## config.mk

```make
export PLATFORM = ihp-sg13g2
export DESIGN_NAME = code_lock_fsm
export DESIGN_NICKNAME = d
export VERILOG_FILES = /design/src/rtl/code_lock_fsm.sv
export SDC_FILE = /design/constraint.sdc
export NUM_CORES = 1
export LEC_CHECK = 0
export ABC_AREA = 0
export BUFFER_PORTS_ARGS = -buffer_cell sg13g2_buf_4
export CORE_AREA = 24 24 126 129
export DETAILED_ROUTE_END_ITERATION = 8
export DIE_AREA = 0 0 150 153
export GPL_ROUTABILITY_DRIVEN = 1
export PLACE_DENSITY = 0.78
export SYNTH_ARGS = -nofsm -noshare
export SYNTH_HDL_FRONTEND = slang
export SYNTH_SLANG_ARGS = --single-unit
```

## constraint.sdc

```tcl
create_clock -name clk -period 1.7 [get_ports clk]
set_input_delay 0.34 -clock clk [delete_from_list [all_inputs] [get_ports clk]]
set_output_delay 0.34 -clock clk [all_outputs]
set_load 0.02 [all_outputs]
```

## src/rtl/code_lock_fsm.sv

```systemverilog
// code_lock_fsm: programmable button-code lock with retry counting, lockout and idle timeout on one 7-seg digit
module code_lock_fsm #(
   parameter int CODE_LEN = 4,
   parameter logic [2*CODE_LEN-1:0] DEFAULT_CODE = 8'h2B,
   parameter int MAX_TRIES = 3,
   parameter int TIMEOUT_CYC = 1000,
   parameter int LOCK_CYC = 5000
) (
   input  logic       clk,
   input  logic       reset,
   input  logic       Ubtn,
   input  logic       Dbtn,
   input  logic       Lbtn,
   input  logic       Rbtn,
   input  logic       prog_req,
   output logic [6:0] SSG_D,
   output logic [2:0] SSG_EN,
   output logic       unlocked,
   output logic       locked_out,
   output logic [2:0] fail_count
);
   localparam int CW = 2 * CODE_LEN;
   localparam int TW = $clog2((TIMEOUT_CYC > LOCK_CYC ? TIMEOUT_CYC : LOCK_CYC) + 1);
   localparam logic [6:0] DIGIT [9] = '{7'b1000000, 7'b1111001, 7'b0100100, 7'b0110000,
      7'b0011001, 7'b0010010, 7'b0000010, 7'b1111000, 7'b0000000};
   typedef enum logic [2:0] {ENTRY, OPEN, PROG, FAIL, LOCKOUT} state_t;
   state_t state_q, state_d;
   logic [3:0] cnt_q, cnt_d, pcnt_q, pcnt_d, btn_q, rise, base_cnt;
   logic mis_q, mis_d, prog_q, base_mis, press, multi, prog_edge, retry;
   logic [2:0] fail_q, fail_d;
   logic [CW-1:0] code_q, code_d, shadow_q, shadow_d;
   logic [TW-1:0] tmr_q, tmr_d;
   logic [1:0] val, exp_v;
   logic [6:0] ssg_q, ssg_d;
   logic unl_q, unl_d, lo_q, lo_d;
   int sh;
   always_ff @(posedge clk) begin
      if (reset) begin
         state_q <= ENTRY;
         cnt_q <= '0;
         pcnt_q <= '0;
         mis_q <= 1'b0;
         fail_q <= '0;
         code_q <= DEFAULT_CODE;
         shadow_q <= '0;
         tmr_q <= '0;
         btn_q <= '0;
         prog_q <= 1'b0;
         ssg_q <= DIGIT[0];
         unl_q <= 1'b0;
         lo_q <= 1'b0;
      end else begin
         state_q <= state_d;
         cnt_q <= cnt_d;
         pcnt_q <= pcnt_d;
         mis_q <= mis_d;
         fail_q <= fail_d;
         code_q <= code_d;
         shadow_q <= shadow_d;
         tmr_q <= tmr_d;
         btn_q <= {Ubtn, Dbtn, Lbtn, Rbtn};
         prog_q <= prog_req;
         ssg_q <= ssg_d;
         unl_q <= unl_d;
         lo_q <= lo_d;
      end
   end
   always_comb begin
      rise = {Ubtn, Dbtn, Lbtn, Rbtn} & ~btn_q;
      press = |rise;
      multi = (rise & (rise - 4'd1)) != 4'd0;
      val = {rise[1] | rise[0], rise[2] | rise[0]};
      prog_edge = prog_req & ~prog_q;
      retry = state_q == FAIL;
      base_cnt = retry ? 4'd0 : cnt_q;
      base_mis = retry ? 1'b0 : mis_q;
      sh = 2 * (CODE_LEN - 1 - int'(base_cnt));
      exp_v = code_q[sh+:2];
      state_d = state_q;
      cnt_d = cnt_q;
      pcnt_d = pcnt_q;
      mis_d = mis_q;
      fail_d = fail_q;
      code_d = code_q;
      shadow_d = shadow_q;
      tmr_d = tmr_q;
      case (state_q)
         ENTRY, FAIL: begin
            if (retry && int'(fail_q) == MAX_TRIES) begin
               state_d = LOCKOUT;
               tmr_d = '0;
            end else if (press) begin
               state_d = ENTRY;
               cnt_d = base_cnt + 4'd1;
               mis_d = base_mis | multi | (val != exp_v);
               tmr_d = '0;
               if (cnt_d == 4'(CODE_LEN)) begin
                  state_d = mis_d ? FAIL : OPEN;
                  fail_d = !mis_d ? 3'd0 : (fail_q == 3'd7) ? fail_q : fail_q + 3'd1;
                  cnt_d = '0;
                  mis_d = 1'b0;
               end
            end else if (!retry && cnt_q != 4'd0) begin
               tmr_d = tmr_q + 1'b1;
               if (tmr_q == TW'(TIMEOUT_CYC - 1)) begin
                  cnt_d = '0;
                  mis_d = 1'b0;
                  tmr_d = '0;
               end
            end
         end
         OPEN: begin
            if (prog_edge) begin
               state_d = PROG;
               pcnt_d = '0;
               tmr_d = '0;
            end
         end
         PROG: begin
            // an ambiguous multi-button press aborts rather than being guessed at
            if (press && multi) state_d = OPEN;
            else if (press) begin
               shadow_d = (shadow_q << 2) | CW'(val);
               pcnt_d = pcnt_q + 4'd1;
               tmr_d = '0;
               if (pcnt_d == 4'(CODE_LEN)) begin
                  code_d = shadow_d;
                  state_d = ENTRY;
                  cnt_d = '0;
                  mis_d = 1'b0;
               end
            end else if (tmr_q == TW'(TIMEOUT_CYC - 1)) state_d = OPEN;
            else tmr_d = tmr_q + 1'b1;
         end
         LOCKOUT: begin
            tmr_d = tmr_q + 1'b1;
            if (tmr_q == TW'(LOCK_CYC - 1)) begin
               state_d = ENTRY;
               cnt_d = '0;
               mis_d = 1'b0;
               fail_d = '0;
               tmr_d = '0;
            end
         end
         default: state_d = ENTRY;
      endcase
   end
   always_comb begin
      ssg_d = state_q == OPEN ? 7'b0010000 :
              state_q == PROG ? 7'b0001100 :
              state_q == FAIL ? 7'b0000110 :
              state_q == LOCKOUT ? 7'b1000111 : DIGIT[cnt_q];
      unl_d = state_q == OPEN;
      lo_d = state_q == LOCKOUT;
   end
   assign SSG_D = ssg_q;
   assign SSG_EN = 3'b110;
   assign unlocked = unl_q;
   assign locked_out = lo_q;
   assign fail_count = fail_q;
endmodule

```

## ihp-sg13g2_excerpts/config.mk

```make
# Some lines of ihp-sg13g2/config.mk
# A value set with ?= is a default, which the design's own settings replace.
export DONT_USE_CELLS += \
sg13g2_lgcp_1 \
sg13g2_sighold \
sg13g2_slgcp_1 \
sg13g2_dfrbp_2
export MIN_ROUTING_LAYER    ?= Metal2
export MAX_ROUTING_LAYER    ?= Metal5
```

## ihp-sg13g2_excerpts/tech.lef

```lef
# Some lines of ihp-sg13g2/lef/sg13g2_tech.lef
LAYER Metal1
  TYPE ROUTING ;
  DIRECTION HORIZONTAL ;
  PITCH 0.42 ;
  WIDTH 0.16 ;
END Metal1
LAYER Metal2
  TYPE ROUTING ;
  DIRECTION VERTICAL ;
  PITCH 0.48 ;
  WIDTH 0.20 ;
END Metal2
LAYER Metal3
  TYPE ROUTING ;
  DIRECTION HORIZONTAL ;
  PITCH 0.42 ;
  WIDTH 0.20 ;
END Metal3
LAYER Metal4
  TYPE ROUTING ;
  DIRECTION VERTICAL ;
  PITCH 0.48 ;
  WIDTH 0.20 ;
END Metal4
LAYER Metal5
  TYPE ROUTING ;
  DIRECTION HORIZONTAL ;
  PITCH 0.42 ;
  WIDTH 0.20 ;
END Metal5
# Some lines of ihp-sg13g2/lef/sg13g2_stdcell.lef
SITE CoreSite
  CLASS CORE ;
  SIZE 0.48 BY 3.78 ;
END CoreSite
```

## ihp-sg13g2_excerpts/setRC.tcl

```tcl
# Some lines of ihp-sg13g2/setRC.tcl
# Resistance in kohm and capacitance in pF, per um of wire. Final timing uses extracted values instead.
set_layer_rc -layer Metal2 -resistance 2.53519E-03 -capacitance 1.69121E-04
set_layer_rc -layer Metal3 -resistance 1.54329E-03 -capacitance 1.82832E-04
set_layer_rc -layer Metal4 -resistance 6.31424E-04 -capacitance 1.66454E-04
set_layer_rc -layer Metal5 -resistance 6.84051E-04 -capacitance 8.57431E-05
set_wire_rc -signal -resistance 2.07259E-03 -capacitance 1.73072E-04
set_wire_rc -clock -resistance 2.48603E-03 -capacitance 1.44812E-04
```

## ihp-sg13g2_excerpts/cells.lib

```liberty
/* An excerpt, not the whole library; the values are those that the flow read. Cells: for some kinds
   of gate, the type with the most total area after synthesis of run 1. Some cells of the worst
   setup path after layout of run 1 are included. Delay tables are given for some arcs of that path.
   Other cells, attributes and tables are omitted. */
/* ihp-sg13g2/lib/sg13g2_stdcell_typ_1p20V_25C.lib */
library (sg13g2_stdcell_typ_1p20V_25C) {
  delay_model : table_lookup;
  capacitive_load_unit (1,pf);
  leakage_power_unit : "1pW";
  time_unit : "1ns";
  voltage_unit : "1V";
  nom_temperature : 25;
  nom_voltage : 1.2;
  operating_conditions (sg13g2_stdcell_typ_1p20V_25C) {
    process : 1;
    temperature : 25;
    voltage : 1.2;
  }
  lu_table_template (TIMING_DELAY_7x7ds1) {
    variable_1 : input_net_transition;
    variable_2 : total_output_net_capacitance;
  }
  cell (sg13g2_a21oi_1) {
    area : 9.072;
    cell_leakage_power : 114.477;
    pin (Y) {
      direction : "output";
      function : "!((A1*A2)+B1)";
    }
    pin (A1) {
      direction : "input";
      capacitance : 0.00301392;
    }
    pin (A2) {
      direction : "input";
      capacitance : 0.00304949;
    }
    pin (B1) {
      direction : "input";
      capacitance : 0.00287829;
    }
  }
  cell (sg13g2_dfrbpq_1) {
    area : 48.9888;
    cell_leakage_power : 510.516;
    pin (Q) {
      direction : "output";
      function : "IQ";
    }
    pin (CLK) {
      direction : "input";
      capacitance : 0.00276968;
    }
    pin (D) {
      direction : "input";
      capacitance : 0.00141962;
    }
    pin (RESET_B) {
      direction : "input";
      capacitance : 0.00508666;
    }
    ff (IQ,IQN) {
      clear : "RESET_B'";
      clocked_on : "CLK";
      next_state : "D";
    }
  }
  cell (sg13g2_nand2_1) {
    area : 7.2576;
    cell_leakage_power : 81.2456;
    pin (Y) {
      direction : "output";
      function : "!(A*B)";
    }
    pin (A) {
      direction : "input";
      capacitance : 0.00288593;
    }
    pin (B) {
      direction : "input";
      capacitance : 0.00297812;
    }
  }
  cell (sg13g2_nor3_1) {
    area : 9.072;
    pin (Y) {
      direction : "output";
      function : "!(A+B+C)";
      timing () {
        related_pin : "A";
        timing_sense : negative_unate;
        timing_type : combinational;
        cell_rise (TIMING_DELAY_7x7ds1) {
          index_1 ("0.0186, 0.0966, 0.174, 0.3294, 0.6408, 1.263, 2.5074");
          index_2 ("0.001, 0.0234, 0.039, 0.0648, 0.108, 0.18, 0.3");
          values ( \
            "0.0767666, 0.275602, 0.412142, 0.637529, 1.01487, 1.64369, 2.69153", \
            "0.10234, 0.302984, 0.439952, 0.666129, 1.04405, 1.67329, 2.72087", \
            "0.117871, 0.324683, 0.461865, 0.68812, 1.06613, 1.6956, 2.74491", \
            "0.138629, 0.36402, 0.503558, 0.730314, 1.10864, 1.73853, 2.78774", \
            "0.162883, 0.429912, 0.579687, 0.813857, 1.19485, 1.82446, 2.87327", \
            "0.189889, 0.530382, 0.701577, 0.958264, 1.3575, 1.99605, 3.04455", \
            "0.23146, 0.67351, 0.885641, 1.18532, 1.63072, 2.31122, 3.38852" \
          );
        }
      }
    }
    pin (A) {
      direction : "input";
      capacitance : 0.00301098;
    }
    pin (B) {
      direction : "input";
      capacitance : 0.00302226;
    }
    pin (C) {
      direction : "input";
      capacitance : 0.00289876;
    }
  }
  cell (sg13g2_or4_1) {
    area : 14.5152;
    pin (X) {
      direction : "output";
      function : "(A+B+C+D)";
      timing () {
        related_pin : "C";
        timing_sense : positive_unate;
        timing_type : combinational;
        cell_fall (TIMING_DELAY_7x7ds1) {
          index_1 ("0.0186, 0.0966, 0.174, 0.3294, 0.6408, 1.263, 2.5074");
          index_2 ("0.001, 0.0234, 0.039, 0.0648, 0.108, 0.18, 0.3");
          values ( \
            "0.166238, 0.252877, 0.294672, 0.356589, 0.454799, 0.615515, 0.882243", \
            "0.191865, 0.279143, 0.320768, 0.382448, 0.481033, 0.642073, 0.908289", \
            "0.213231, 0.301363, 0.343039, 0.405562, 0.50387, 0.664672, 0.931329", \
            "0.247228, 0.338341, 0.380683, 0.443769, 0.542969, 0.704174, 0.971078", \
            "0.297217, 0.393971, 0.437515, 0.501449, 0.600507, 0.762731, 1.03029", \
            "0.365647, 0.474943, 0.520786, 0.586176, 0.686071, 0.84759, 1.11574", \
            "0.463388, 0.592386, 0.643482, 0.712625, 0.816076, 0.978397, 1.24595" \
          );
        }
      }
    }
    pin (A) {
      direction : "input";
      capacitance : 0.00258785;
    }
    pin (B) {
      direction : "input";
      capacitance : 0.00249715;
    }
    pin (C) {
      direction : "input";
      capacitance : 0.00246439;
    }
    pin (D) {
      direction : "input";
      capacitance : 0.00238229;
    }
  }
}
```

* Cells and area after synthesis of run 1, for the excerpt's cell types
Cells by type:
- dfrbpq_1 | count 56, area 2743.4 sq um
- a21oi_1 | count 41, area 372.0 sq um
- nand2_1 | count 51, area 370.1 sq um
- nor3_1 | count 18, area 163.3 sq um
- or4_1 | count 6, area 87.1 sq um
- other types (30) | count 240, area 2329.6 sq um
- total | count 412, area 6065.4 sq um

* Worst setup path after layout of run 1, arc by arc
Extracted parasitics: loads include the wires, and delays are computed at the effective capacitance, not at the whole load.
Launch: path kind reg-to-reg, launch clock arrival 0.2287 ns
Arc by arc:
- dfrbpq_1 | arc CLK->Q, edge in and out rise->fall, input wire delay 0.0000 ns, slew at the input 0.0468 ns, load capacitance 0.0247 pF, arc delay 0.2255 ns
- or4_1 | arc C->X, edge in and out fall->fall, input wire delay 0.0003 ns, slew at the input 0.0816 ns, load capacitance 0.0153 pF, arc delay 0.2423 ns
- nor3_1 | arc A->Y, edge in and out fall->rise, input wire delay 0.0002 ns, slew at the input 0.0819 ns, load capacitance 0.0115 pF, arc delay 0.1914 ns
- a21oi_1 | arc A1->Y, edge in and out rise->fall, input wire delay 0.0001 ns, slew at the input 0.1831 ns, load capacitance 0.0062 pF, arc delay 0.1184 ns
- o21ai_1 | arc A2->Y, edge in and out fall->rise, input wire delay 0.0001 ns, slew at the input 0.0811 ns, load capacitance 0.0059 pF, arc delay 0.1179 ns
- nand3_1 | arc C->Y, edge in and out rise->fall, input wire delay 0.0000 ns, slew at the input 0.1011 ns, load capacitance 0.0152 pF, arc delay 0.1738 ns
- buf_1 | arc A->X, edge in and out fall->fall, input wire delay 0.0002 ns, slew at the input 0.1489 ns, load capacitance 0.0207 pF, arc delay 0.1496 ns
- or3_1 | arc B->X, edge in and out fall->fall, input wire delay 0.0001 ns, slew at the input 0.0742 ns, load capacitance 0.0040 pF, arc delay 0.1581 ns
- o21ai_1 | arc A1->Y, edge in and out fall->rise, input wire delay 0.0000 ns, slew at the input 0.0382 ns, load capacitance 0.0016 pF, arc delay 0.0783 ns
At the end point: arrival 1.6851 ns, required time 1.8072 ns, path slack 0.1221 ns

==> summary.md, run 1 <==
| Metric | Value |
|---|---|
| Status | `completed` |
| First-pass GRT wire length | `between 15 and 20 mm` |
| Relative slew slack | `0.877` |
| CTS Buffer Depth | `2` |
| Area grow syn2layout | `15.6%` |
| Final #Nets | `between 500 and 600` |
| Detailed-route via count | `about 3k` |
| Post-CTS sizing | `0` |
| Hold Buf Count CTS | `0` |
| Final Max Tran Viols | `0` |
| Max-cap violation count | `0` |
| DR vias/cell | `approximately 5.8` |
| Ports | `22` |
| Unrepaired setup endpoints after global routing | `no` |
| CTS clock-pin slew for the worst setup and hold paths | `~0.050 ns` |
| PnR worst setup slack | `0.122 ns` |
| Drt total wl | `10.7 mm` |
| Synthesized area | `between 0.006 and 0.007 mm2` |
| Clock sinks | `56` |
| Routed wl Metal3 | `between 4 and 5 mm` |
| Fin crit period | `~1.6 ns` |
| Latest clock arrival within the worst-skew pair | `approximately 0.23 ns` |
| Post-CTS setup buffer count | `0` |
| Crit end category | `flip-flop` |
| Largest net degree at the start of global routing | `9` |
| Routed Antenna Nets | `0` |
| Place WS | `-0.0534 ns` |
| Register area share after synthesis | `0.452` |
| Leakage Power | `between 200 and 250 nW` |
| Arr. time, crit path | `1.69 ns` |
| Die height | `between 150 and 200 um` |
| Core Area | `between 0.01 and 0.015 mm2` |
| Rows | `27` |
| Initial Utilization | `0.584` |
| Syn. warnings | `1` |
| Number of global-route vias before repair | `between 2k and 3k` |
| Die Area | `around 0.023 mm2` |
| Hpwl dp | `around 8.4 mm` |
| Startpoint Class | `flip-flop` |
| DR DRC count | `0` |
| Final period utilization | `0.928` |
| CP required | `roughly 1.8 ns` |
| Drt first pass iters | `4` |
| Min-delay worst type | `input pin to flip-flop` |
| H-tree levels | `3` |
| Mapped Cells | `between 400 and 500` |
| RD Place Congestion | `0.470` |
| CTS Root Cell | `buf_4` |
| CP max FO | `5` |
| Avg Inst Size Synth | `around 15 um2` |
| Critical path class | `flip-flop to flip-flop` |
| Most frequent cells in the layout | `tiehi (58), dfrbpq_1 (56), nand2_1 (51), nor2_1 (42), a21oi_1 (41)` |
| Most common cell after layout, fill and taps aside | `tiehi` |
| Number of distinct library cells after synthesis | `35` |
| Num CTS Buffers | `9` |
| Buffers on Ports | `18` |
| Fmax | `about 0.63 GHz` |
| Peak supply drop | `about 3.8 mV` |
| Grt ovf | `0` |
| CTS tree | `built` |
| Initial antenna violation count | `0` |
| Final instance area | `around 0.007 mm2` |
| Clock skew | `0.00657 ns` |
| Synth Register Bits | `between 50 and 60` |
| Metal4 routed WL | `about 320 um` |
| Measured slew at the worst slew-check pin | `between 0.3 and 0.4 ns` |
| Pwr per Cell Area | `~380 mW/mm2` |
| Dpl cell area | `about 0.0069 mm2` |
| Finish-stage setup viols | `0` |
| # fillers | `around 570` |
| Wire length on Metal2 | `between 5 and 6 mm` |
| ANT cells | `0` |
| WL/cell | `20.7 um` |
| Share of cells above drive strength 1 | `0.0792` |
| Fin Hold WS | `around 0.25 ns` |
| GRT Util Overall | `0.0659` |
| # Taps | `0` |
| Initial drt markers | `~230` |
| Final Hold Vio Count | `0` |
| Die Wd | `about 150 um` |
| Max-fanout violation count | `0` |
| Fin cells | `approximately 520` |
| Dpl cells | `between 500 and 600` |
-- through the flow --
stage / TNS (ns) / power, mW / util
3_5_place_dp: -0.121 / 2.23 / 0.662
3_3_place_gp: 0 / 2.22 / 0.662
2_1_floorplan: 0 / 2.12 / -
5_1_grt: 0 / 2.79 / 0.675
4_1_cts: 0 / 2.69 / 0.674
6_report: 0 / 2.68 / 0.675
-- state kept, by name, summed over array words and instances (netlist names) --
register,flops
pcnt_q,4
fail_count,3
btn_q,4
code_q,8
mis_q,1
tmr_q,13
cnt_q,4
state_q,3
prog_q,1
unlocked,1
shadow_q,6
locked_out,1
SSG_D,7
-- critical path: stages (launching register included) --
cell      delay, ns
dfrbpq_1       0.23
or4_1          0.24
nor3_1         0.19
a21oi_1        0.12
o21ai_1        0.12
nand3_1        0.17
buf_1          0.15
or3_1          0.16
o21ai_1        0.08
-- power breakdown --
part	switching (mW)	total, mW	internal, mW
clock	0.270	0.465	0.196
sequential	0.0247	1.84	1.82
combinational	0.217	0.370	0.153
total	0.511	2.68	2.17
-- final timing paths --
kind / from / end / slack (ns) / depth (start not counted)
worst max-delay path: tmr_q[3] / cnt_q[2] / 0.12 / 8
worst min-delay path: reset / tmr_q[12] / 0.25 / 2
worst max register to register: tmr_q[3] / cnt_q[2] / 0.12 / 8
worst min register to register: shadow_q[5] / code_q[7] / 0.31 / 2
-- kinds of logic (layout without fill, tap and decap cells) --
group / Yosys count / count (layout) / share of synthesized area
AOI/OAI and AO/OA: 79 / 79 / 0.127
xor gates and xnor gates: 17 / 17 / 0.0407
buffers and inverters: 34 / 83 / 0.0422
DFF: 56 / 56 / 0.452
muxes: 4 / 4 / 0.0120
other: 2 / 59 / 0.00239
and+or+nand+nor: 220 / 220 / 0.323
-- per-layer routing --
metal,GRT usage,vias up,part of all wire
Metal5,0,-,0.000093
Metal4,0,2,0.030
Metal3,0.0999,71,0.43
Metal2,0.171,1335,0.54
Metal1,-,1604,-
-- final cells by class --
| type | instances | area (um2) | area share |
|---|---|---|---|
| Inverter | 11 | 59.9 | 0.00854 |
| Tie cell | 59 | 428 | 0.0611 |
| Multi-Input combinational cell | 320 | 3050 | 0.435 |
| Clock buffer | 9 | 131 | 0.0186 |
| Sequential cell | 56 | 2740 | 0.391 |
| Timing Repair Buffer | 63 | 597 | 0.0851 |
-- Yosys cell counts --
cell,number,share of area
or2_1,7,0.010
xnor2_1,6,0.014
nand3b_1,7,0.015
buf_8,1,0.0039
nand3_1,24,0.036
buf_1,18,0.022
or3_1,2,0.0042
nor2b_2,3,0.0063
nand4_1,4,0.0072
mux2_1,4,0.012
buf_4,1,0.0024
nand2_2,1,0.0018
xor2_1,11,0.026
inv_1,11,0.0099
nor4_2,1,0.0036
tiehi,1,0.0012
nor3_1,18,0.027
nor4_1,6,0.011
nor2_1,42,0.050
a22oi_1,3,0.0054
tielo,1,0.0012
nand2b_1,15,0.022
nand2_1,51,0.061
and2_1,11,0.016
nor2b_1,14,0.021
nor2_2,4,0.0072
a221oi_1,6,0.014
and4_1,1,0.0024
buf_2,3,0.0045
or4_1,6,0.014
a21o_1,5,0.010
a21oi_1,41,0.061
dfrbpq_1,56,0.45
and3_1,3,0.0063
o21ai_1,24,0.036
Power figures use the tool's default switching activity.
==> run 2, diff against run 1 <==
Settings changed: CORE_AREA 24 24 126 129 to 24 24 131 134, DIE_AREA 0 0 150 153 to 0 0 155 158, PLACE_DENSITY 0.78 to 0.71, TNS_END_PERCENT set to 100.
==> run 2 against run 1 <==
Sequential power about the same. Die area grew 6.7%. First-iteration DRC count shrank 21%.
==> summary.md, run 2 (same netlist as run 1, synthesis figures left out) <==
| Metric | Value |
|---|---|
| Post-CTS setup buffer count | `0 (unchanged)` |
| PnR Total Power | `2.67 mW (was 2.68 mW)` |
| Initial antenna violation count | `0 (unchanged)` |
| Die Wd | `155 um (was 150 um)` |
| Buffers on Ports | `18 (unchanged)` |
| GRT Util Overall | `0.0607 (was 0.0659)` |
| Crit end category | `flip-flop (unchanged)` |
| CTS tree | `built (unchanged)` |
| Area grow syn2layout | `15.2% (was 15.6%)` |
| Rows | `28 (was 27)` |
| Critical path's slowest cell | `or4_1 (unchanged)` |
| Fin Hold WS | `0.258 ns (was 0.248 ns)` |
| DR DRC count | `0 (unchanged)` |
| Max-fanout violation count | `0 (unchanged)` |
| Final Max Tran Viols | `0 (unchanged)` |
| Drt total wl | `10.3 mm (was 10.7 mm)` |
| Leakage Power | `292 nW (was 232 nW)` |
| Startpoint Class | `flip-flop (unchanged)` |
| Dpl cell area | `0.00685 mm2 (was 0.00687 mm2)` |
| Most frequent cells in the layout | `tiehi (58), dfrbpq_1 (56), nand2_1 (51), nor2_1 (42), a21oi_1 (41) (unchanged)` |
| Share of cells above drive strength 1 | `0.0804 (was 0.0792)` |
| Pwr per Cell Area | `382 mW/mm2 (about the same)` |
| WL/cell | `20.2 um (was 20.7 um)` |
| Initial drt markers | `180 (was 227)` |
| CP required | `1.81 ns (about the same)` |
| Status | `completed (unchanged)` |
| RD Place Congestion | `0.484 (was 0.470)` |
| Max-cap violation count | `0 (unchanged)` |
| Die Area | `0.0245 mm2 (was 0.0230 mm2)` |
| Latest clock arrival within the worst-skew pair | `0.23 ns (about the same)` |
| CP peak stage delay | `0.26 ns (was 0.24 ns)` |
| Critical path class | `flip-flop to flip-flop (unchanged)` |
| Routed Antenna Nets | `0 (unchanged)` |
| Drt first pass iters | `4 (unchanged)` |
| Measured slew at the worst slew-check pin | `0.289 ns (was 0.309 ns)` |
| DR vias/cell | `5.76 (was 5.81)` |
| H-tree levels | `3 (unchanged)` |
| Number of global-route vias before repair | `2938 (was 2974)` |
| Clock skew | `0.00366 ns (was 0.00657 ns)` |
| Peak supply drop | `3.85 mV (was 3.78 mV)` |
| Largest net degree at the start of global routing | `9 (unchanged)` |
| Hpwl dp | `8.18 mm (was 8.40 mm)` |
| CTS Root Cell | `buf_4 (unchanged)` |
| Clock sinks | `56 (unchanged)` |
| Fin cells | `510 (was 518)` |
| Finish-stage setup viols | `0 (unchanged)` |
| Arr. time, crit path | `1.68 ns (was 1.69 ns)` |
| Crit path cell chain | `or4_1 > nor4_2 > a21oi_1 > o21ai_1 > nand3_1 > buf_1 > or4_1 > a21oi_1 (was or4_1 > nor3_1 > a21oi_1 > o21ai_1 > nand3_1 > buf_1 > or3_1 > o21ai_1)` |
| Ports | `22 (unchanged)` |
| CTS clock-pin slew for the worst setup and hold paths | `0.05 ns (about the same)` |
| Fmax | `0.637 GHz (was 0.634 GHz)` |
| Core Area | `0.0113 mm2 (was 0.0104 mm2)` |
| Final #Nets | `519 (was 527)` |
| Final Hold Vio Count | `0 (unchanged)` |
| Final period utilization | `0.924 (was 0.928)` |
| First-pass GRT wire length | `17.2 mm (was 17.6 mm)` |
| Number of flip-flops in the largest register | `13 (unchanged)` |
| Unrepaired setup endpoints after global routing | `no (unchanged)` |
| Grt ovf | `0 (unchanged)` |
| Fin crit period | `1.57 ns (was 1.58 ns)` |
| Most common cell after layout, fill and taps aside | `tiehi (unchanged)` |
| Min-delay worst type | `input pin to flip-flop (unchanged)` |
| # Taps | `0 (unchanged)` |
| Final instance area | `0.00699 mm2 (was 0.00701 mm2)` |
| CTS Buffer Depth | `2 (unchanged)` |
| CP max FO | `7 (was 5)` |
| Relative slew slack | `0.885 (was 0.877)` |
| Setup TNS | `0 ns (unchanged)` |
| Initial Utilization | `0.538 (was 0.584)` |
| Detailed-route via count | `2940 (was 3012)` |
| Die height | `158 um (was 153 um)` |
| Dpl cells | `501 (was 508)` |
| ANT cells | `0 (unchanged)` |
| Num CTS Buffers | `9 (unchanged)` |
| Most flop-heavy register | `tmr_q (unchanged)` |
## run 2: cell count changes in the layout (fill, tap and decap cells not counted), sizes merged
cell,previous run,this run
buf,72,64
## run 2: layout make-up
type	instances	area, um2
clock buffer	9	131
fill	619	4290
inverter	11	59.9
multi-input combinational	320	3060
sequential	56	2740
tie	59	428
timing repair buffer	55	566
## run 2: final timing paths
| check | from | end | slack [ns] | depth (start not counted) |
|---|---|---|---|---|
| min reg2reg | shadow_q[4] | code_q[6] | 0.30 | 2 |
| max | tmr_q[11] | cnt_q[1] | 0.13 | 8 |
| max reg2reg | tmr_q[11] | cnt_q[1] | 0.13 | 8 |
| min | reset | state_q[2] | 0.26 | 2 |
## run 2: where the power goes
group          internal, mW  total (mW)  switching, mW
Clock                 0.195       0.459          0.263
Combinational         0.154       0.372          0.218
Sequential             1.82        1.84         0.0216
Total                  2.17        2.67          0.503
## run 2: critical path: cells and delay by family (launching register included)
kind,cells,cell delay (ns)
simple gates,4,0.81
compound gates,3,0.26
flops,1,0.22
buf+inv,1,0.16
## run 2: repair_timing
item                                    4_1_cts  5_1_grt
endpoints found under the setup margin        0        2
hold buffers                                  0        0
gates resized for setup                       0        1
## run 2: per-layer routing
| layer | GRT usage | wire length [um] |
|---|---|---|
| Metal2 | 0.153 | 5380 |
| Metal3 | 0.0967 | 4680 |
| Metal4 | 0 | 246 |
| Metal5 | 0 | 0 |
## run 2: metrics by stage
stage                util  setup slack [ns]
finish              0.620             0.129
global route        0.620           0.00606
CTS                 0.619             0.110
detailed placement  0.607           -0.0104
global placement    0.607           -0.0280
floorplan               -             0.142
==> run 3, diff against run 2 <==
Clock period 1.7 ns to 1.6 ns, I/O delays scaled along.
==> run 3 against run 2 <==
Critical path depth up 1. Non-clock buffer count up 24. Total power up 7.5%. Global-route usage up 0.30 points. Sequential power up 6%. Fmax up 1.1%. Largest power group unchanged. Via count up 3.8%. Die area unchanged. Sequential cell count unchanged. First-iteration DRC count up 5.6%. Count of clock-buffer cells in the layout unchanged. Largest cell class unchanged. Utilization up 1.6 points.
==> summary.md, run 3 (same netlist as run 1, synthesis figures left out) <==
| Metric | Value |
|---|---|
| Wire length on Metal2 | `5.65 mm (was 5.38 mm)` |
| Fin crit period | `1.55 ns (was 1.57 ns)` |
| R2r setup slk | `0.05 ns (was 0.13 ns)` |
| Crit end category | `flip-flop (unchanged)` |
| CTS Buffer Depth | `2 (unchanged)` |
| Routed Antenna Nets | `0 (unchanged)` |
| Initial drt markers | `190 (was 180)` |
| PnR Total Power | `2.87 mW (was 2.67 mW)` |
| Max-cap violation count | `0 (unchanged)` |
| RD Place Congestion | `0.490 (was 0.484)` |
| Dpl cell area | `0.00700 mm2 (was 0.00685 mm2)` |
| CP max FO | `5 (was 7)` |
| Most flop-heavy register | `tmr_q (unchanged)` |
| Initial antenna violation count | `0 (unchanged)` |
| Reg2Reg Depth | `9 (was 8)` |
| Dpl cells | `523 (was 501)` |
| Final Max Tran Viols | `0 (unchanged)` |
| Hpwl dp | `8.58 mm (was 8.18 mm)` |
| Clock skew | `0.00762 ns (was 0.00366 ns)` |
| Final instance area | `0.00717 mm2 (was 0.00699 mm2)` |
| CTS clock-pin slew for the worst setup and hold paths | `0.05 ns (about the same)` |
| Buffers on Ports | `18 (unchanged)` |
| CTS Root Cell | `buf_4 (unchanged)` |
| Max-fanout violation count | `0 (unchanged)` |
| Number of global-route vias before repair | `3110 (was 2938)` |
| Startpoint Class | `flip-flop (unchanged)` |
| Core Area | `0.0113 mm2 (unchanged)` |
| Measured slew at the worst slew-check pin | `0.231 ns (was 0.289 ns)` |
| Fin cells | `534 (was 510)` |
| Status | `completed (unchanged)` |
| Drt first pass iters | `4 (unchanged)` |
| Setup TNS | `0 ns (unchanged)` |
| Die Area | `0.0245 mm2 (unchanged)` |
| Hold Buf Count CTS | `0 (unchanged)` |
| # Taps | `0 (unchanged)` |
| Drt total wl | `10.8 mm (was 10.3 mm)` |
| Most frequent cells in the layout | `tiehi (58), dfrbpq_1 (56), buf_1 (52), nand2_1 (50), nor2_1 (42) (was tiehi (58), dfrbpq_1 (56), nand2_1 (51), nor2_1 (42), a21oi_1 (41))` |
| Min-delay worst type | `input pin to flip-flop (unchanged)` |
| FF-to-FF Start | `tmr_q[10] (was tmr_q[11])` |
| Number of flip-flops in the largest register | `13 (unchanged)` |
| First-pass GRT wire length | `17.9 mm (was 17.2 mm)` |
| Ports | `22 (unchanged)` |
| Num CTS Buffers | `9 (unchanged)` |
| GRT Util Overall | `0.0636 (was 0.0607)` |
| Final period utilization | `0.972 (was 0.924)` |
| H-tree levels | `3 (unchanged)` |
| Critical path class | `flip-flop to flip-flop (unchanged)` |
| WL/cell | `20.2 um (about the same)` |
| Endpoint, Worst Hold | `tmr_q[12] (was state_q[2])` |
| Detailed-route via count | `3052 (was 2940)` |
| Largest net degree at the start of global routing | `9 (unchanged)` |
| DR vias/cell | `5.72 (was 5.76)` |
| Leakage Power | `281 nW (was 292 nW)` |
| CTS tree | `built (unchanged)` |
| Hold Path Origin | `reset (unchanged)` |
| Hold Path Cell Cnt | `2 (unchanged)` |
| Routed wl Metal3 | `4.67 mm (was 4.68 mm)` |
| Clock sinks | `56 (unchanged)` |
| DR DRC count | `0 (unchanged)` |
| Most common cell after layout, fill and taps aside | `tiehi (unchanged)` |
| Die height | `158 um (unchanged)` |
| Latest clock arrival within the worst-skew pair | `0.24 ns (was 0.23 ns)` |
| Share of cells above drive strength 1 | `0.0880 (was 0.0804)` |
| Final Hold Vio Count | `0 (unchanged)` |
| Metal4 routed WL | `471 um (was 246 um)` |
| Fmax | `0.643 GHz (was 0.637 GHz)` |
| Die Wd | `155 um (unchanged)` |
| Area grow syn2layout | `18.2% (was 15.2%)` |
| Relative slew slack | `0.908 (was 0.885)` |
| Grt ovf | `0 (unchanged)` |
| Peak supply drop | `5.36 mV (was 3.85 mV)` |
| Finish-stage setup viols | `0 (unchanged)` |
| Pwr per Cell Area | `401 mW/mm2 (was 382 mW/mm2)` |
| Final #Nets | `543 (was 519)` |
| Rows | `28 (unchanged)` |
| ANT cells | `0 (unchanged)` |
| CP required | `1.71 ns (was 1.81 ns)` |
| Initial Utilization | `0.538 (unchanged)` |
| Arr. time, crit path | `1.66 ns (was 1.68 ns)` |
| # fillers | `622 (was 619)` |
| RR Endpoint | `cnt_q[2] (was cnt_q[1])` |
[run 3: how the worst max path moves through the flow]
stage                   start         to  slack, ns  cells past startpoint
finish              tmr_q[10]   cnt_q[2]       0.05                      9
floorplan                Lbtn   tmr_q[4]       0.06                      9
CTS                 tmr_q[10]   cnt_q[2]       0.05                      8
global placement         Dbtn   tmr_q[2]      -0.01                      9
detailed placement       Lbtn  code_q[0]      -0.05                     11
global route        tmr_q[10]   cnt_q[2]      -0.07                      9
[run 3: critical path: stages (launching register included)]
cell and delay [ns]:
dfrbpq_1 0.20, or4_1 0.24, nor4_2 0.20, a21oi_1 0.10, o21ai_1 0.13, nand3_1 0.12, buf_4 0.11, buf_1 0.09
or3_1 0.15, o21ai_1 0.08
[run 3: metrics by stage]
stage / utilization / hold slack [ns] / setup slack (ns)
4_1_cts: 0.632 / 0.214 / 0.0532
2_1_floorplan: - / 0.273 / 0.0621
3_5_place_dp: 0.621 / 0.294 / -0.0532
3_3_place_gp: 0.621 / 0.288 / -0.0145
6_report: 0.636 / 0.230 / 0.0456
5_1_grt: 0.636 / 0.203 / -0.0678
[run 3: what timing repair did]
item	CTS	global route
gates resized for setup	0	2
setup buffers	0	2
setup endpoints to repair	0	8
[run 3: per-layer routing]
metal / GRT usage / up-vias / share of wire
Metal1: - / 1642 / -
Metal2: 0.163 / 1331 / 0.52
Metal3: 0.0993 / 77 / 0.43
Metal4: 0 / 2 / 0.044
Metal5: 0 / - / 0.00037
[run 3: layout make-up]
class | count | area (um2) | area share
Sequential cell | 56 | 2740 | 0.383
Multi-Input combinational cell | 320 | 3070 | 0.428
Timing Repair Buffer | 79 | 740 | 0.103
Clock buffer | 9 | 131 | 0.0182
Inverter | 11 | 59.9 | 0.00835
Tie cell | 59 | 428 | 0.0597
[run 3: where the power goes]
part	total [mW]	switching [mW]	internal, mW
Combinational	0.425	0.242	0.183
Sequential	1.95	0.0215	1.93
Clock	0.494	0.286	0.208
